### config.mk
export PLATFORM = asap7
export DESIGN_NAME = ascii_seg_scroller
export DESIGN_NICKNAME = d
export VERILOG_FILES = /design/src/rtl/ascii_seg_scroller.sv
export SDC_FILE = /design/constraint.sdc
export NUM_CORES = 1
export LEC_CHECK = 0
export ABC_AREA = 1
export BUFFER_PORTS_ARGS = -buffer_cell BUFx3_ASAP7_75t_R
export CORE_ASPECT_RATIO = 0.6
export CORE_MARGIN = 0.75
export CORE_UTILIZATION = 39
export CORNER = WC
export DETAILED_ROUTE_END_ITERATION = 8
export GPL_TIMING_DRIVEN = 0
export MAX_ROUTING_LAYER = M5
export PLACE_DENSITY = 0.57
export SYNTH_ARGS = -nofsm -noshare
export SYNTH_HDL_FRONTEND = slang
export SYNTH_SLANG_ARGS = --single-unit
### constraint.sdc
# times in ps, capacitances in fF
create_clock -name clk -period 650 [get_ports clk]
set_input_delay 32.5 -clock clk [delete_from_list [all_inputs] [get_ports clk]]
set_output_delay 32.5 -clock clk [all_outputs]
set_load 1 [all_outputs]
### src/rtl/ascii_seg_scroller.sv
// ASCII byte FIFO feeding a 7-segment display that holds each glyph for HOLD_CYCLES.
// Define SEG_GAP_EN to insert a blank GAP_CYCLES interval between consecutive glyphs.
module ascii_seg_scroller #(
  parameter int DEPTH       = 4,
  parameter int HOLD_CYCLES = 1000000,
  parameter int GAP_CYCLES  = 250000
) (
  input  logic                    clk,
  input  logic                    rst_n,
  input  logic                    ena,
  input  logic [7:0]              char_in,
  input  logic                    char_valid,
  output logic                    char_ready,
  output logic [6:0]              seg_out,
  output logic                    dp_out,
  output logic                    busy,
  output logic [$clog2(DEPTH):0]  fifo_level
);

`ifdef SEG_GAP_EN
  localparam bit GAP_EN = 1'b1;
`else
  localparam bit GAP_EN = 1'b0;
`endif

  localparam int AW      = $clog2(DEPTH);
  localparam int CNT_MAX = (GAP_EN && GAP_CYCLES > HOLD_CYCLES) ? GAP_CYCLES : HOLD_CYCLES;
  localparam int CW      = (CNT_MAX > 1) ? $clog2(CNT_MAX) : 1;
  localparam logic [CW-1:0] HOLD_LAST = CW'(HOLD_CYCLES - 1);
  localparam logic [CW-1:0] GAP_LAST  = CW'(GAP_CYCLES - 1);

  typedef enum logic [1:0] {IDLE, SHOW, GAP} state_t;

  logic [7:0]    mem [DEPTH];
  logic [AW-1:0] wr_ptr, rd_ptr;
  logic [AW:0]   level_next;
  logic          full, empty, push, pop;
  state_t        state;
  logic [CW-1:0] cnt;

  function automatic logic [6:0] decode(input logic [7:0] c);
    logic [7:0] u;
    u = (c >= 8'h61 && c <= 8'h7A) ? c - 8'h20 : c;
    case (u)
      "0": decode = 7'h3F;  "1": decode = 7'h06;  "2": decode = 7'h5B;
      "3": decode = 7'h4F;  "4": decode = 7'h66;  "5": decode = 7'h6D;
      "6": decode = 7'h7D;  "7": decode = 7'h07;  "8": decode = 7'h7F;
      "9": decode = 7'h6F;  "A": decode = 7'h77;  "B": decode = 7'h7C;
      "C": decode = 7'h39;  "D": decode = 7'h5E;  "E": decode = 7'h79;
      "F": decode = 7'h71;  "G": decode = 7'h3D;  "H": decode = 7'h76;
      "I": decode = 7'h06;  "J": decode = 7'h1E;  "L": decode = 7'h38;
      "N": decode = 7'h54;  "O": decode = 7'h3F;  "P": decode = 7'h73;
      "R": decode = 7'h50;  "S": decode = 7'h6D;  "T": decode = 7'h78;
      "U": decode = 7'h3E;  "Y": decode = 7'h6E;  " ": decode = 7'h00;
      default: decode = 7'h40;
    endcase
  endfunction

  assign empty      = (fifo_level == '0);
  assign char_ready = !full;
  assign dp_out     = full;
  assign push       = char_valid && !full;

  // Pop decision mirrors the FSM's load points; emptiness is the registered level.
  always_comb begin
    pop = 1'b0;
    if (ena && !empty) begin
      case (state)
        IDLE:    pop = 1'b1;
        SHOW:    pop = !GAP_EN && (cnt == HOLD_LAST);
        GAP:     pop = (cnt == GAP_LAST);
        default: pop = 1'b0;
      endcase
    end
  end

  always_comb begin
    level_next = fifo_level;
    case ({push, pop})
      2'b10:   level_next = fifo_level + (AW+1)'(1);
      2'b01:   level_next = fifo_level - (AW+1)'(1);
      default: level_next = fifo_level;
    endcase
  end

  // Storage carries no reset; occupancy is tracked by the level/pointers only.
  always_ff @(posedge clk) begin
    if (push) mem[wr_ptr] <= char_in;
  end

  always_ff @(posedge clk or negedge rst_n) begin
    if (!rst_n) begin
      wr_ptr     <= '0;
      rd_ptr     <= '0;
      fifo_level <= '0;
      full       <= 1'b0;
    end else begin
      if (push) wr_ptr <= wr_ptr + AW'(1);
      if (pop)  rd_ptr <= rd_ptr + AW'(1);
      fifo_level <= level_next;
      full       <= (level_next == (AW+1)'(DEPTH));
    end
  end

  always_ff @(posedge clk or negedge rst_n) begin
    if (!rst_n) begin
      state   <= IDLE;
      cnt     <= '0;
      seg_out <= 7'h00;
      busy    <= 1'b0;
    end else if (ena) begin
      case (state)
        IDLE: begin
          if (pop) begin
            seg_out <= decode(mem[rd_ptr]);
            cnt     <= '0;
            state   <= SHOW;
            busy    <= 1'b1;
          end
        end
        SHOW: begin
          if (cnt != HOLD_LAST) begin
            cnt <= cnt + CW'(1);
          end else if (GAP_EN) begin
            seg_out <= 7'h00;
            cnt     <= '0;
            state   <= GAP;
          end else if (pop) begin
            seg_out <= decode(mem[rd_ptr]);
            cnt     <= '0;
          end else begin
            seg_out <= 7'h00;
            cnt     <= '0;
            state   <= IDLE;
            busy    <= 1'b0;
          end
        end
        GAP: begin
          if (cnt != GAP_LAST) begin
            cnt <= cnt + CW'(1);
          end else if (pop) begin
            seg_out <= decode(mem[rd_ptr]);
            cnt     <= '0;
            state   <= SHOW;
          end else begin
            cnt   <= '0;
            state <= IDLE;
            busy  <= 1'b0;
          end
        end
        default: begin
          state <= IDLE;
          busy  <= 1'b0;
        end
      endcase
    end
  end

endmodule

### asap7_excerpts/config.mk
# From asap7/config.mk (excerpt)
# The design's config.mk overrides what is set with ?=.
export DONT_USE_CELLS          = *x1p*_ASAP7* *xp*_ASAP7*
export DONT_USE_CELLS          += SDF* ICG*
export IO_PLACER_H             ?= M4
export IO_PLACER_V             ?= M5
export PLACE_DENSITY ?= 0.60
export MIN_ROUTING_LAYER       ?= M2
export MIN_CLK_ROUTING_LAYER   ?= M4
export MAX_ROUTING_LAYER       ?= M7
### asap7_excerpts/tech.lef
# From asap7/lef/asap7_tech_1x_201209.lef (excerpt)
LAYER M1
  TYPE ROUTING ;
  DIRECTION VERTICAL ;
  PITCH 0.036 ;
  WIDTH 0.018 ;
END M1
LAYER M2
  TYPE ROUTING ;
  DIRECTION HORIZONTAL ;
  WIDTH 0.018 ;
  PITCH 0.045 0.036 ;
END M2
LAYER M3
  TYPE ROUTING ;
  DIRECTION VERTICAL ;
  PITCH 0.036 ;
  WIDTH 0.018 ;
END M3
LAYER M4
  TYPE ROUTING ;
  DIRECTION HORIZONTAL ;
  PITCH 0.048 ;
  WIDTH 0.024 ;
END M4
LAYER M5
  TYPE ROUTING ;
  DIRECTION VERTICAL ;
  PITCH 0.048 ;
  WIDTH 0.024 ;
END M5
LAYER M6
  TYPE ROUTING ;
  DIRECTION HORIZONTAL ;
  PITCH 0.064 ;
  WIDTH 0.032 ;
END M6
LAYER M7
  TYPE ROUTING ;
  DIRECTION VERTICAL ;
  PITCH 0.064 ;
  WIDTH 0.032 ;
  TYPE ROUTING ;
  DIRECTION VERTICAL ;
END M7
# From asap7/lef/asap7sc7p5t_28_R_1x_220121a.lef (excerpt)
SITE asap7sc7p5t
  CLASS CORE ;
  SIZE 0.054 BY 0.270 ;
END asap7sc7p5t
### asap7_excerpts/setRC.tcl
# From asap7/setRC.tcl (excerpt)
# kohm/um and fF/um, for estimates until the routed wires are extracted.
set_layer_rc -layer M2 -resistance 4.62311E-02 -capacitance 1.84542E-01
set_layer_rc -layer M3 -resistance 3.63251E-02 -capacitance 1.53955E-01
set_layer_rc -layer M4 -resistance 2.03083E-02 -capacitance 1.89434E-01
set_layer_rc -layer M5 -resistance 1.93005E-02 -capacitance 1.71593E-01
set_layer_rc -layer M6 -resistance 1.18619E-02 -capacitance 1.76146E-01
set_layer_rc -layer M7 -resistance 1.25311E-02 -capacitance 1.47030E-01
set_wire_rc -signal -resistance 3.23151E-02 -capacitance 1.73323E-01
set_wire_rc -clock -resistance 5.13971E-02 -capacitance 1.44549E-01
### asap7_excerpts/cells.lib
/* An excerpt, not the whole library; the values are those that the flow read. It holds, for a
   selection of cell families, the type with the most total area after synthesis of run 1. It also
   covers part of the worst setup path after layout of run 1. Delay tables are given for some arcs
   of that path. Where several tables fit an arc's edges, the slowest sets its delay; tables that
   set no delay on this path are left out. Further tables are examples, with their first few index
   points only. Units and nominal conditions, the same in each file, are given once. Everything else
   is left out. */
/* asap7/lib/NLDM/asap7sc7p5t_AO_RVT_SS_nldm_211120.lib.gz */
library (asap7sc7p5t_AO_RVT_SS_nldm_211120) {
  delay_model : table_lookup;
  capacitive_load_unit (1,ff);
  leakage_power_unit : "1pW";
  time_unit : "1ps";
  voltage_unit : "1V";
  nom_temperature : 100;
  nom_voltage : 0.63;
  operating_conditions (PVT_0P63V_100C) {
    process : 1;
    temperature : 100;
    voltage : 0.63;
  }
  cell (AO21x1_ASAP7_75t_R) {
    area : 0.08748;
    leakage_power () {
      value : 1595.57;
    }
    pin (Y) {
      direction : output;
      function : "(A1 * A2) + (B)";
    }
    pin (A1) {
      direction : input;
      capacitance : 0.514506;
      rise_capacitance : 0.514506;
      fall_capacitance : 0.50706;
    }
    pin (A2) {
      direction : input;
      capacitance : 0.528252;
      rise_capacitance : 0.528014;
      fall_capacitance : 0.528252;
    }
    pin (B) {
      direction : input;
      capacitance : 0.529141;
      rise_capacitance : 0.525341;
      fall_capacitance : 0.529141;
    }
  }
}
/* asap7/lib/NLDM/asap7sc7p5t_INVBUF_RVT_SS_nldm_220122.lib.gz */
library (asap7sc7p5t_INVBUF_RVT_SS_nldm_211120) {
  lu_table_template (delay_template_7x7_x1) {
    variable_1 : input_net_transition;
    variable_2 : total_output_net_capacitance;
  }
  cell (INVx1_ASAP7_75t_R) {
    area : 0.04374;
    pin (Y) {
      direction : output;
      function : "!A";
      timing () {
        related_pin : "A";
        timing_sense : negative_unate;
        timing_type : combinational;
        cell_fall (delay_template_7x7_x1) {
          index_1 ("5, 10, 20, 40, 80, 160, 320");
          index_2 ("0.72, 1.44, 2.88, 5.76, 11.52, 23.04, 46.08");
          values ( \
            "8.10077, 11.6397, 18.61, 32.5206, 60.4052, 116.053, 227.272", \
            "10.0385, 13.475, 20.5114, 34.4091, 62.2385, 117.783, 229.035", \
            "13.3213, 17.2632, 24.2587, 38.2193, 66.037, 121.527, 232.688", \
            "17.9629, 23.5335, 31.9242, 45.8725, 73.6283, 129.002, 240.03", \
            "24.2246, 32.2549, 44.0278, 61.344, 89.3587, 144.255, 254.776", \
            "32.7812, 43.8698, 60.0924, 84.6722, 119.795, 176.055, 286.655", \
            "43.8774, 59.4999, 82.2933, 116.631, 166.354, 236.966, 349.355" \
          );
        }
      }
    }
    pin (A) {
      direction : input;
      capacitance : 0.578766;
      rise_capacitance : 0.578766;
      fall_capacitance : 0.578112;
    }
  }
}
/* asap7/lib/NLDM/asap7sc7p5t_OA_RVT_SS_nldm_211120.lib.gz */
library (asap7sc7p5t_OA_RVT_SS_nldm_211120) {
  lu_table_template (delay_template_7x7_x1) {
    variable_1 : input_net_transition;
    variable_2 : total_output_net_capacitance;
  }
  cell (OAI21x1_ASAP7_75t_R) {
    area : 0.11664;
    leakage_power () {
      value : 1909.21;
    }
    pin (Y) {
      direction : output;
      function : "(!A1 * !A2) + (!B)";
    }
    pin (A1) {
      direction : input;
      capacitance : 1.02824;
      rise_capacitance : 1.02824;
      fall_capacitance : 1.01848;
    }
    pin (A2) {
      direction : input;
      capacitance : 0.874367;
      rise_capacitance : 0.874367;
      fall_capacitance : 0.872499;
    }
    pin (B) {
      direction : input;
      capacitance : 1.16756;
      rise_capacitance : 1.16664;
      fall_capacitance : 1.16756;
    }
  }
  cell (OAI22x1_ASAP7_75t_R) {
    area : 0.1458;
    pin (Y) {
      direction : output;
      function : "(!A1 * !A2) + (!B1 * !B2)";
      timing () {
        related_pin : "B1";
        timing_sense : negative_unate;
        timing_type : combinational;
        when : "(A1 * A2 * !B2)";
        cell_rise (delay_template_7x7_x1) {
          index_1 ("5, 10, 20, 40, 80, 160, 320");
          index_2 ("0.72, 1.44, 2.88, 5.76, 11.52, 23.04, 46.08");
          values ( \
            "17.5469, 22.1594, 31.334, 49.6204, 86.1045, 159.027, 304.775", \
            "18.8834, 23.5137, 32.7026, 51.0066, 87.5081, 160.437, 306.186", \
            "21.4183, 26.0464, 35.296, 53.5923, 90.1207, 163.023, 308.798", \
            "25.8588, 31.0012, 40.3159, 58.6152, 95.2696, 168.06, 313.932", \
            "32.1424, 38.3522, 49.3085, 68.9248, 105.445, 177.841, 324.099", \
            "40.5067, 48.3153, 62.1401, 85.7959, 125.203, 198.201, 343.724", \
            "52.0339, 62.1204, 79.6575, 108.996, 157.703, 239.497, 384.54" \
          );
        }
      }
    }
    pin (A1) {
      direction : input;
      capacitance : 0.986373;
      rise_capacitance : 0.978498;
      fall_capacitance : 0.986373;
    }
    pin (A2) {
      direction : input;
      capacitance : 1.12479;
      rise_capacitance : 1.12479;
      fall_capacitance : 1.12278;
    }
    pin (B1) {
      direction : input;
      capacitance : 0.900174;
      rise_capacitance : 0.900174;
      fall_capacitance : 0.897666;
    }
    pin (B2) {
      direction : input;
      capacitance : 1.03847;
      rise_capacitance : 1.03847;
      fall_capacitance : 1.02743;
    }
  }
}
/* asap7/lib/NLDM/asap7sc7p5t_SEQ_RVT_SS_nldm_220123.lib */
library (asap7sc7p5t_SEQ_RVT_SS_nldm_220123) {
  power_lut_template (passive_power_template_7x1) {
    variable_1 : input_transition_time;
  }
  cell (DFFASRHQNx1_ASAP7_75t_R) {
    area : 0.37908;
    leakage_power () {
      value : 4004.39;
    }
    pin (QN) {
      direction : output;
      function : "IQN";
    }
    pin (CLK) {
      direction : input;
      capacitance : 0.433982;
      rise_capacitance : 0.433982;
      fall_capacitance : 0.433396;
      internal_power () {
        when : "(!D * !RESETN * !SETN * !QN)";
        rise_power (passive_power_template_7x1) {
          index_1 ("5, 10, 20");
          values ( \
            "0.212268, 0.210696, 0.208206" \
          );
        }
      }
    }
    pin (D) {
      direction : input;
      capacitance : 0.527811;
      rise_capacitance : 0.527811;
      fall_capacitance : 0.521693;
    }
    pin (RESETN) {
      direction : input;
      capacitance : 0.704025;
      rise_capacitance : 0.704025;
      fall_capacitance : 0.701066;
    }
    pin (SETN) {
      direction : input;
      capacitance : 1.02641;
      rise_capacitance : 1.02641;
      fall_capacitance : 1.0259;
    }
    ff (IQN,IQNN) {
      clear : "!SETN";
      clocked_on : "CLK";
      next_state : "!D";
      preset : "!RESETN";
    }
  }
}
/* asap7/lib/NLDM/asap7sc7p5t_SIMPLE_RVT_SS_nldm_211120.lib.gz */
library (asap7sc7p5t_SIMPLE_RVT_SS_nldm_211120) {
  lu_table_template (delay_template_7x7_x1) {
    variable_1 : input_net_transition;
    variable_2 : total_output_net_capacitance;
  }
  cell (NAND2x1_ASAP7_75t_R) {
    area : 0.08748;
    leakage_power () {
      value : 1019.9;
    }
    pin (Y) {
      direction : output;
      function : "(!A) + (!B)";
    }
    pin (A) {
      direction : input;
      capacitance : 0.924899;
      rise_capacitance : 0.924899;
      fall_capacitance : 0.89242;
    }
    pin (B) {
      direction : input;
      capacitance : 0.924444;
      rise_capacitance : 0.924352;
      fall_capacitance : 0.924444;
    }
  }
  cell (NOR2x1_ASAP7_75t_R) {
    area : 0.08748;
    leakage_power () {
      value : 1352.53;
    }
    pin (Y) {
      direction : output;
      function : "(!A * !B)";
    }
    pin (A) {
      direction : input;
      capacitance : 0.940205;
      rise_capacitance : 0.913092;
      fall_capacitance : 0.940205;
    }
    pin (B) {
      direction : input;
      capacitance : 0.955654;
      rise_capacitance : 0.955654;
      fall_capacitance : 0.953931;
    }
  }
  cell (OR3x1_ASAP7_75t_R) {
    area : 0.08748;
    pin (Y) {
      direction : output;
      function : "(A) + (B) + (C)";
      timing () {
        related_pin : "C";
        timing_sense : positive_unate;
        timing_type : combinational;
        cell_fall (delay_template_7x7_x1) {
          index_1 ("5, 10, 20, 40, 80, 160, 320");
          index_2 ("0.72, 1.44, 2.88, 5.76, 11.52, 23.04, 46.08");
          values ( \
            "43.1336, 48.6578, 57.6897, 73.1781, 101.795, 157.706, 269.092", \
            "44.2832, 49.8127, 58.8612, 74.3498, 102.966, 158.86, 270.26", \
            "46.2898, 51.8108, 60.8392, 76.32, 104.954, 160.882, 272.265", \
            "49.9615, 55.4759, 64.4735, 79.9924, 108.598, 164.506, 275.89", \
            "55.8616, 61.5917, 70.8082, 86.4769, 115.17, 171.063, 282.463", \
            "63.9555, 70.0792, 79.7669, 95.8531, 124.937, 181.136, 292.48", \
            "75.9836, 82.5547, 92.858, 109.67, 139.301, 195.703, 307.468" \
          );
        }
      }
    }
    pin (A) {
      direction : input;
      capacitance : 0.549179;
      rise_capacitance : 0.549179;
      fall_capacitance : 0.548439;
    }
    pin (B) {
      direction : input;
      capacitance : 0.510903;
      rise_capacitance : 0.504309;
      fall_capacitance : 0.510903;
    }
    pin (C) {
      direction : input;
      capacitance : 0.511424;
      rise_capacitance : 0.50249;
      fall_capacitance : 0.511424;
    }
  }
}
Use of the excerpt's cells after synthesis of run 1.
Instances and area: DFFASRHQNx1 (count 37, area of all instances 14.026 sq um); NOR2x1 (count 90, area of all instances 7.873 sq um); OAI21x1 (count 44, area of all instances 5.132 sq um); NAND2x1 (count 51, area of all instances 4.461 sq um); AO21x1 (count 38, area of all instances 3.324 sq um); INVx1 (count 61, area of all instances 2.668 sq um); OAI22x1 (count 6, area of all instances 0.875 sq um); OR3x1 (count 6, area of all instances 0.525 sq um); types not in the excerpt (27) (count 178, area of all instances 25.573 sq um); total (count 511, area of all instances 64.458 sq um).

Slew, load and delay along the final worst setup path of run 1. Extracted parasitics: loads include the wires, and delays are computed at the effective capacitance, not at the whole load.

Path type: reg-to-reg. Clock arrival at the launching flip-flop: 90.3 ps.

Arcs: DFFASRHQNx1 (arc CLK->QN, transitions rise->rise, wire delay to the input 0.0 ps, input slew 34.5 ps, output load 4.85 fF, cell delay 122.5 ps, output arrival 212.7 ps); BUFx4f (arc A->Y, transitions rise->rise, wire delay to the input 0.7 ps, input slew 92.5 ps, output load 11.22 fF, cell delay 61.1 ps, output arrival 274.5 ps); BUFx4f (arc A->Y, transitions rise->rise, wire delay to the input 1.9 ps, input slew 49.3 ps, output load 10.80 fF, cell delay 50.8 ps, output arrival 327.3 ps); OAI21x1 (arc A1->Y, transitions rise->fall, wire delay to the input 0.3 ps, input slew 46.2 ps, output load 1.07 fF, cell delay 20.8 ps, output arrival 348.4 ps); OAI22x1 (arc B1->Y, transitions fall->rise, wire delay to the input 0.1 ps, input slew 28.9 ps, output load 8.84 fF, cell delay 74.0 ps, output arrival 422.5 ps); INVx1 (arc A->Y, transitions rise->fall, wire delay to the input 3.0 ps, input slew 145.9 ps, output load 5.43 fF, cell delay 77.7 ps, output arrival 503.3 ps); OR3x1 (arc C->Y, transitions fall->fall, wire delay to the input 0.3 ps, input slew 89.3 ps, output load 0.63 fF, cell delay 56.1 ps, output arrival 559.6 ps); BUFx2 (arc A->Y, transitions fall->fall, wire delay to the input 0.1 ps, input slew 19.1 ps, output load 5.81 fF, cell delay 44.7 ps, output arrival 604.4 ps); NOR2x1 (arc A->Y, transitions fall->rise, wire delay to the input 0.9 ps, input slew 37.8 ps, output load 1.18 fF, cell delay 25.4 ps, output arrival 630.7 ps); OAI21x1 (arc A2->Y, transitions rise->fall, wire delay to the input 0.1 ps, input slew 27.0 ps, output load 1.09 fF, cell delay 18.1 ps, output arrival 648.9 ps); OAI22x1 (arc B2->Y, transitions fall->rise, wire delay to the input 0.1 ps, input slew 37.0 ps, output load 0.61 fF, cell delay 26.2 ps, output arrival 675.2 ps).

Arrival time: 675.2 ps. Data required time: 705.3 ps. Slack: 30.1 ps.

==> impl_metrics.py, run 1 <==
metrics = {
    "status": {
        "outcome": "finished, final reports clean",
    },
    "synth": {
        "postSynthRegisterBits": 69,
        "syn_area_per_cell_um2": 0.126,
        "synthesis.area_um2": 64.5,
        "synth_most_common_cell": "NOR2x1",
        "synthDistinctLibCells": 35,
        "synth_seq_area_share_pct": 36.2,
        "synth.area.top_cells": "DFFASRHQNx1, DFFHQNx1, NOR2x1",
        "syn_inst": 511,
        "synth.top_cells.by_count": "NOR2x1, INVx1, NAND2x1, OAI21x1, AO21x1",
        "biggest_area_consumer_among_synthesized_cells": "DFFASRHQNx1",
        "yosys_most_used_dff": "DFFASRHQNx1",
        "ys.warnings.count": 1,
        "synth.top_cell.area_share_pct": 21.8,
        "postSynth.asyncResetShare_pct": 53.6,
    },
    "sta": {
        "hold_violations": 0,
        "post-route-worst-setup-slack_ps": 30.1,
        "timing.final.setup_violations": 0,
        "period_share_pct": 95.4,
        "post_route_setup_tns_ps": 0,
        "period_needed_ps": 620,
        "timing.fmax_mhz": 1610,
        "rsz_0062_raised_after_global_routing": "false",
        "relSlewSlack_pct": 51.5,
        "maxSlewViolCount": 0,
        "max_slew.worst_pin.slew_ps": 155,
        "finClkSkew_ps": 6.39,
    },
    "detailed_routing": {
        "detail_route.vias_per_cell": 6.61,
        "m3WireLength_um": 533,
        "route.antenna.remaining_nets": 0,
        "iter_0_drt_violations": 116,
        "route.vias.total": 4557,
        "drt_pre_antenna_iters": 3,
        "number_of_drc_violations_after_detailed_routing": 0,
        "top_signal_layer_used": "M5",
        "routed-wl-m4_um": 73,
        "routedWlPerCell_um": 1.87,
        "detail_route.wirelength.m2_um": 654,
        "routed_wirelength_um": 1290,
    },
    "cts": {
        "h-tree-depth": 3,
        "tritoncts_sink_count": 69,
        "cts_root_buf": "BUFx4",
        "cts-root-to-sink-buffers": 2,
        "clk_transition_reported_paths_ps": 35,
        "cts_tree": "built",
        "insertion_delay_ps": 92,
        "numCtsBuffers": 9,
    },
    "floorplan": {
        "floorplan.die.width_um": 18.1,
        "start_util_pct": 40.0,
        "io_pins": 25,
        "die_height_um": 11.5,
        "placementRows": 36,
        "die-area_um2": 207,
        "core_area_um2": 161,
    },
    "placement": {
        "preCtsSetupSlack_ps": 7.51,
        "placed_cells": 643,
        "detailedPlacementHpwl_um": 974,
        "place_congestion": 0.616,
        "port_buffers": 24,
    },
    "flow_run": {
        "max-cap-violations": 0,
    },
    "setup_path": {
        "critPathMaxStageDelay_ps": 122,
        "worst-endpoint-required_ps": 705,
        "ff2ff_path_depth": 10,
        "worstSetupStartpointType": "flip-flop",
        "list_of_cells_traversed_by_the_critical_path": "BUFx4f > BUFx4f > OAI21x1 > OAI22x1 > INVx1 > OR3x1 > BUFx2 > NOR2x1 > OAI21x1 > OAI22x1",
        "critical_path_arrival_ps": 675,
        "critical_path_class": "reg2reg",
        "slowest_stage": "DFFASRHQNx1",
        "cp-end-kind": "flip-flop",
        "worst-path-max-fanout": 10,
    },
    "global_routing": {
        "grt.overflow.total": 0,
        "grt_pass1_wl_um": 2090,
        "vias_in_the_first_global_route": 4208,
        "groute.usage.overall_pct": 10.3,
        "grt_max_degree": 38,
    },
    "pwr": {
        "net_switching_power_w": 0.000370,
        "share_of_power_burned_in_combinational_logic_pct": 65.3,
        "power_w": 0.000765,
        "seqPwrFrac_pct": 24.0,
        "intPower_w": 0.000394,
        "leakage_power_total_nw": 763,
        "switching_share_pct": 48.4,
        "pwr-share-clk_pct": 10.8,
        "cellPowerDensity_mw_per_mm2": 10200,
        "worst_ir_drop_vdd_mv": 2.93,
    },
    "finish": {
        "drive_above_1_share_pct": 24.0,
        "fillers": 877,
        "post_layout_nonfiller_instances": 689,
        "area_taken_by_multi_input_logic_gates_um2": 35.9,
        "final_nets": 624,
        "syn2layout_area_growth_pct": 15.9,
        "register_area_um2": 23.4,
        "insertedDiodeCount": 0,
    },
    "min_path": {
        "min_path_type": "in2async",
    },
}
[final timing paths]
path                             from  slack [ps]            end
max in group asynchronous       rst_n         605  fifo_level[0]
hold reg to reg            seg_out[3]          86     seg_out[3]
min in group clk                  ena          17         cnt[0]
hold / removal                  rst_n           2     seg_out[2]
setup reg to reg            rd_ptr[1]          30     seg_out[3]
setup / recovery            rd_ptr[1]          30     seg_out[3]
[per-stage QoR]
step / instance area [um2] / utilization, % / hold WS [ps]
after floorplan: 66.0 / - / 4.25
after global placement: 70.2 / 43.6 / 69.4
after detailed placement: 70.2 / 43.6 / 70.7
after CTS: 74.3 / 46.1 / 2.62
after global routing: 74.7 / 46.4 / 3.17
final: 74.7 / 46.4 / 2.47
[power groups by stage]
| stage | combinational [W] | clock [W] | sequential [W] |
|---|---|---|---|
| floorplan | 0.000423 | 0 | 0.000184 |
| CTS | 0.000491 | 0.0000840 | 0.000184 |
| finish | 0.000499 | 0.0000823 | 0.000183 |
| detailed placement | 0.000488 | 0 | 0.000187 |
| global route | 0.000527 | 0.0000873 | 0.000186 |
| global placement | 0.000484 | 0 | 0.000186 |
[metal layers]
| layer | global-route usage (%) | up-vias |
|---|---|---|
| M4 | 1.68 | 24 |
| M2 | 22.5 | 2535 |
| M6 | - | 0 |
| M7 | - | - |
| M5 | 1.75 | 0 |
| M3 | 12.9 | 173 |
| M1 | - | 1825 |
[what timing repair did]
item,CTS,global route
endpoints found under the hold margin,71,0
endpoints found under the setup margin,0,5
setup buffers,0,4
hold buffers,26,0
[worst max-delay path: cells and delay by family, from the launching register on]
kind	cells	cell delay, ps
flops	1	122
simple gates	2	81
compound gates	4	139
buf+inv	4	234
[final cells by class]
type	instances	area share, %
Tie cell	37	2.17
Inverter	68	4.22
Clock buffer	13	2.52
Multi-Input combinational cell	350	48.0
Clock inverter	3	0.332
Buffer	23	2.73
Tap cell	72	2.81
Sequential cell	69	31.3
Timing Repair Buffer	54	5.95
[cell usage in the layout, fill, tap and decap left out, drive strengths merged]
cell type,count
OA21,20
OR4,2
BUF,90
AO21,38
AO22,2
DFFHQN,32
OAI21,44
OA211,3
AOI21,22
AND4,4
AOI211,1
NAND3,5
INV,71
AND5,1
AO32,4
TIEHI,37
DFFASRHQN,37
NOR3,10
AND3,12
XOR2,7
OAI22,6
NOR2,92
OR3,6
AOI22,4
AND2,12
NAND2,55
[flip-flops by register name, indices dropped and copies added (netlist names)]
signal / count
mem: 32
cnt: 20
seg_out: 7
fifo_level: 3
rd_ptr: 2
wr_ptr: 2
busy: 1
dp_out: 1
state: 1
[cell families (layout without fill, tap and decap cells)]
logic type	count (synthesis)	in the layout	share of synthesized area, %
xor gates and xnor gates	7	7	1.74
other	1	37	0.0679
DFF	69	69	36.2
and+or+nand+nor	199	199	29.4
AOI/OAI and AO/OA	144	144	24.5
buffers and inverters	91	161	8.05
Note: power is estimated with default switching activity, not from simulation.
==> inputs of run 2 (changes only) <==
- CORE_MARGIN: 0.75 -> unset
==> run 2 against run 1 <==
Via count grew 1.3%. Fmax is essentially flat. Non-clock buffer count shrank 3. Utilization shrank 0.14 points. First-iteration DRC count shrank 34%. Final area shrank 0.62%. Clock skew grew 0.22 ps. Die area grew 7.2%. Critical path depth is the same. Power shrank 1.6%.
==> impl_metrics.py, run 2 (synthesized netlist as in run 1, its figures left out) <==
metrics = {
    "cts": {
        "cts-root-to-sink-buffers": 2,
        "insertion_delay_ps": 92,
        "clk_transition_reported_paths_ps": 35,
        "cts_tree": "built",
        "h-tree-depth": 3,
        "cts_root_buf": "BUFx4",
        "numCtsBuffers": 9,
        "tritoncts_sink_count": 69,
    },
    "finish": {
        "drive_above_1_share_pct": 23.6,
        "top_library_cells_by_usage_in_the_layout_fill_and_taps_aside": "NOR2x1, INVx1, NAND2x1, BUFx2, OAI21x1",
        "post_layout_nonfiller_instances": 686,
        "final_nets": 621,
        "syn2layout_area_growth_pct": 15.2,
        "layout_commonest_cell": "NOR2x1",
        "largestRegisters": "mem: 32 flops, cnt: 20 flops, seg_out: 7 flops",
        "flip_flop_count_of_the_largest_register_after_layout": 32,
        "finalCoreUtilization_pct": 46.2,
        "fillers": 832,
        "largest-register": "mem",
        "insertedDiodeCount": 0,
    },
    "pwr": {
        "share_of_power_burned_in_combinational_logic_pct": 65.3,
        "intPower_w": 0.000386,
        "net_switching_power_w": 0.000366,
        "cellPowerDensity_mw_per_mm2": 10100,
        "seqPwrFrac_pct": 24.4,
        "power_w": 0.000752,
        "pwr-share-clk_pct": 10.3,
        "switching_share_pct": 48.6,
        "leakage_power_total_nw": 754,
        "worst_ir_drop_vdd_mv": 2.87,
    },
    "sta": {
        "rsz_0062_raised_after_global_routing": "false",
        "period_share_pct": 95.4,
        "max_slew.worst_pin.slew_ps": 160,
        "finClkSkew_ps": 6.61,
        "hold_violations": 0,
        "post_route_setup_tns_ps": 0,
        "relSlewSlack_pct": 50.0,
        "timing.fmax_mhz": 1610,
        "period_needed_ps": 620,
        "maxSlewViolCount": 0,
        "timing.final.setup_violations": 0,
    },
    "placement": {
        "placed_cells": 643,
        "port_buffers": 24,
        "detailedPlacementHpwl_um": 964,
        "place_congestion": 0.599,
    },
    "detailed_routing": {
        "routed_wirelength_um": 1280,
        "route.antenna.remaining_nets": 0,
        "number_of_drc_violations_after_detailed_routing": 0,
        "iter_0_drt_violations": 77,
        "routedWlPerCell_um": 1.86,
        "detail_route.vias_per_cell": 6.73,
        "drt_pre_antenna_iters": 2,
        "route.vias.total": 4618,
    },
    "floorplan": {
        "core_area_um2": 161,
        "die-area_um2": 222,
        "start_util_pct": 40.1,
        "io_pins": 25,
        "placementRows": 36,
        "die_height_um": 12.0,
        "floorplan.die.width_um": 18.6,
    },
    "status": {
        "outcome": "finished, final reports clean",
    },
    "setup_path": {
        "list_of_cells_traversed_by_the_critical_path": "BUFx4f > BUFx4f > OAI21x1 > OAI22x1 > INVx1 > OR3x1 > BUFx2 > NOR2x1 > OAI21x1 > OAI22x1",
        "worst_setup_path_startpoint": "rd_ptr[1]",
        "worst-path-max-fanout": 10,
        "critical_path_arrival_ps": 676,
        "slowest_stage": "DFFASRHQNx1",
        "critical_path_class": "reg2reg",
        "worst-endpoint-required_ps": 707,
        "cp-end-kind": "flip-flop",
        "critPathMaxStageDelay_ps": 122,
        "worstSetupStartpointType": "flip-flop",
        "rr_startpoint": "rd_ptr[1]",
    },
    "global_routing": {
        "grt.overflow.total": 0,
        "groute.usage.overall_pct": 9.59,
        "grt_max_degree": 38,
        "grt_pass1_wl_um": 2050,
        "vias_in_the_first_global_route": 4148,
    },
    "min_path": {
        "min_path_type": "in2reg",
        "worst_hold_startpoint": "ena",
    },
    "flow_run": {
        "max-cap-violations": 0,
    },
}
==> run 2: power groups by stage <==
stage / logic, W / registers [W] / clock network, W
after floorplan: 0.000423 / 0.000184 / 0
after global placement: 0.000484 / 0.000186 / 0
after detailed placement: 0.000486 / 0.000187 / 0
after CTS: 0.000493 / 0.000184 / 0.0000787
after global routing: 0.000520 / 0.000186 / 0.0000820
final: 0.000492 / 0.000184 / 0.0000774
==> run 2: layer usage <==
metal,up-vias,track usage [%],wire length [um]
M1,1819,-,-
M2,2578,20.8,662
M3,193,11.6,500
M4,28,2.24,87
M5,0,1.56,25
M6,0,-,0
M7,-,-,0
==> run 2: area by class of cell <==
cell class              count  area, um2  share of cell area, %
repair buffers             51       4.14                   5.58
multi-input cells         350       35.9                   48.3
plain buffers              23       2.04                   2.75
clock inverters             2      0.146                  0.196
inverters                  68       3.15                   4.24
flip-flops and latches     69       23.4                   31.5
well taps                  72       2.10                   2.83
tie cells                  37       1.62                   2.18
clock buffers              14       1.82                   2.45
==> run 2: worst max-delay path: cells and delay by family, from the launching register on <==
family | cells | cell delay [ps]
AOI/OAI and AO/OA | 4 | 141
buffers and inverters | 4 | 233
DFF | 1 | 122
and+or+nand+nor | 2 | 81
==> run 2: final timing paths <==
kind                       slack (ps)         end  depth (start not counted)
max                                30  seg_out[3]                         10
min                                17      cnt[0]                          4
max reg2reg                        30  seg_out[3]                         10
min reg2reg                        85  seg_out[3]                          1
max in group asynchronous         583     cnt[14]                          5
min in group asynchronous          25  seg_out[2]                          5
==> run 2: per-stage QoR <==
step           hold WS [ps]  cell area [um2]  setup WS [ps]
2_1_floorplan          4.25             66.0           71.7
3_3_place_gp           69.5             70.2           7.94
3_5_place_dp           70.6             70.2           5.00
4_1_cts               0.241             74.1           33.8
5_1_grt                13.0             74.2           8.47
6_report               17.4             74.2           30.1
==> run 2: timing repair <==
| item | 4_1_cts | 5_1_grt |
|---|---|---|
| hold buffers | 23 | 2 |
| setup buffers | 2 | 0 |
| endpoints found under the hold margin | 71 | 6 |
| endpoints found under the setup margin | 1 | 0 |
==> inputs of run 3 (changes only) <==
- CORE_UTILIZATION: 39 -> 57
- CTS_BUF_LIST: unset -> BUFx8_ASAP7_75t_R
- PLACE_DENSITY: 0.57 -> 0.77
==> run 3 against run 2 <==
Clock skew decreased by 2.0 ps. Register-to-register slack improved by 6 ps. Clock power increased by 2%.
==> impl_metrics.py, run 3 (synthesized netlist as in run 1, its figures left out) <==
metrics = {
    "pwr": {
        "switching_share_pct": 48.5,
        "leakage_power_total_nw": 747,
        "intPower_w": 0.000393,
        "cellPowerDensity_mw_per_mm2": 10400,
        "power_w": 0.000765,
        "seqPwrFrac_pct": 24.2,
        "worst_ir_drop_vdd_mv": 3.54,
        "share_of_power_burned_in_combinational_logic_pct": 65.5,
        "net_switching_power_w": 0.000371,
        "pwr-share-clk_pct": 10.3,
    },
    "finish": {
        "layout_commonest_cell": "NOR2x1",
        "drive_above_1_share_pct": 21.9,
        "flip_flop_count_of_the_largest_register_after_layout": 32,
        "largest-register": "mem",
        "top_library_cells_by_usage_in_the_layout_fill_and_taps_aside": "NOR2x1, INVx1, NAND2x1, OAI21x1, AO21x1",
        "syn2layout_area_growth_pct": 13.6,
        "insertedDiodeCount": 0,
        "largestRegisters": "mem: 32 flops, cnt: 20 flops, seg_out: 7 flops",
        "finalInstanceArea_um2": 73.2,
        "final_nets": 610,
        "post_layout_nonfiller_instances": 663,
    },
    "sta": {
        "period_share_pct": 94.5,
        "maxSlewViolCount": 0,
        "hold_violations": 0,
        "period_needed_ps": 614,
        "post_route_setup_tns_ps": 0,
        "post-route-worst-setup-slack_ps": 36.0,
        "finClkSkew_ps": 4.59,
        "relSlewSlack_pct": 41.8,
        "timing.fmax_mhz": 1630,
        "max_slew.worst_pin.slew_ps": 186,
        "rsz_0062_raised_after_global_routing": "false",
        "timing.final.setup_violations": 0,
    },
    "detailed_routing": {
        "drt_pre_antenna_iters": 4,
        "route.antenna.remaining_nets": 0,
        "routedWlPerCell_um": 1.89,
        "detail_route.vias_per_cell": 6.99,
        "route.vias.total": 4637,
        "number_of_drc_violations_after_detailed_routing": 0,
        "iter_0_drt_violations": 106,
        "routed_wirelength_um": 1250,
    },
    "floorplan": {
        "floorplan.die.width_um": 15.7,
        "placementRows": 30,
        "io_pins": 25,
        "start_util_pct": 58.2,
        "core_area_um2": 111,
        "die-area_um2": 161,
        "die_height_um": 10.2,
    },
    "cts": {
        "cts_tree": "built",
        "h-tree-depth": 3,
        "cts_root_buf": "BUFx8",
        "clk_transition_reported_paths_ps": 23,
        "numCtsBuffers": 9,
        "ctsResizeCount": 0,
        "insertion_delay_ps": 76,
        "cts-root-to-sink-buffers": 2,
        "tritoncts_sink_count": 69,
    },
    "status": {
        "outcome": "finished, final reports clean",
    },
    "setup_path": {
        "critPathTopFamily": "buffers and inverters",
        "rrSetupSlack_ps": 36,
        "worst-endpoint-required_ps": 690,
        "critical_path.n_buffers_inverters": 4,
        "worstSetupStartpointType": "flip-flop",
        "critical_path_arrival_ps": 654,
        "worst-path-max-fanout": 10,
        "slowest_stage": "DFFASRHQNx1",
        "ff2ff_path_depth": 10,
        "critical_path_class": "reg2reg",
        "worst_setup_path_startpoint": "rd_ptr[1]",
        "rr_startpoint": "rd_ptr[1]",
        "critPathMaxStageDelay_ps": 118,
        "cp-end-kind": "flip-flop",
        "list_of_cells_traversed_by_the_critical_path": "BUFx4f > BUFx4f > OAI21x1 > OAI22x1 > INVx1 > OR3x1 > BUFx2 > NOR2x1 > OAI21x1 > OAI22x1",
        "crit-reg2reg-capture": "seg_out[3]",
        "critical_path_depth": 10,
        "critPathCapture": "seg_out[3]",
    },
    "placement": {
        "preCtsSetupSlack_ps": 1.10,
        "place_congestion": 0.626,
        "detailedPlacementHpwl_um": 959,
        "placed_cells": 631,
        "post_placement_cell_area_um2": 69.9,
        "port_buffers": 24,
    },
    "global_routing": {
        "groute.usage.overall_pct": 12.7,
        "grt_max_degree": 38,
        "grt.overflow.total": 0,
        "grt_pass1_wl_um": 1980,
        "vias_in_the_first_global_route": 4119,
    },
    "flow_run": {
        "max-cap-violations": 0,
    },
    "min_path": {
        "min_path_type": "in2async",
    },
}
-- run 3: layer usage --
layer	global-route usage, %	wire length, um
M2	27.1	564
M3	16.3	522
M4	2.51	146
M5	1.94	20
M6	-	0
M7	-	0
-- run 3: how the worst min path moves through the flow --
stage / startpoint / endpoint / slack, ps / cells past startpoint
2_1_floorplan: rst_n / busy / 4 / 0
3_3_place_gp: rst_n / seg_out[2] / 69 / 1
3_5_place_dp: rst_n / seg_out[2] / 68 / 1
4_1_cts: rst_n / seg_out[2] / 6 / 2
5_1_grt: rst_n / seg_out[2] / 6 / 2
6_report: rst_n / seg_out[2] / 0.01 / 2
-- run 3: cell type report --
class	instances	area, um2
flip-flops and latches	69	23.4
multi-input cells	350	35.9
clock inverters	6	0.365
clock buffers	10	1.75
plain buffers	23	2.04
fillers	593	37.4
inverters	68	3.15
repair buffers	40	3.35
tie cells	37	1.62
well taps	60	1.75
-- run 3: what timing repair did --
action / CTS / global route
setup endpoints to repair: 0 / 3
hold buffers: 10 / 0
setup buffers: 0 / 6
endpoints found under the hold margin: 70 / 0
-- run 3: power by group through the flow --
stage | combinational, W | clock [W] | sequential (W)
3_5_place_dp | 0.000483 | 0 | 0.000187
3_3_place_gp | 0.000478 | 0 | 0.000187
4_1_cts | 0.000486 | 0.0000796 | 0.000185
6_report | 0.000501 | 0.0000790 | 0.000185
5_1_grt | 0.000521 | 0.0000834 | 0.000188
2_1_floorplan | 0.000423 | 0 | 0.000184
-- run 3: per-stage QoR --
step	util (%)	hold WS (ps)
2_1_floorplan	-	4.25
6_report	66.2	0.0138
3_3_place_gp	63.1	68.8
5_1_grt	66.2	6.36
3_5_place_dp	63.1	68.5
4_1_cts	65.7	6.43
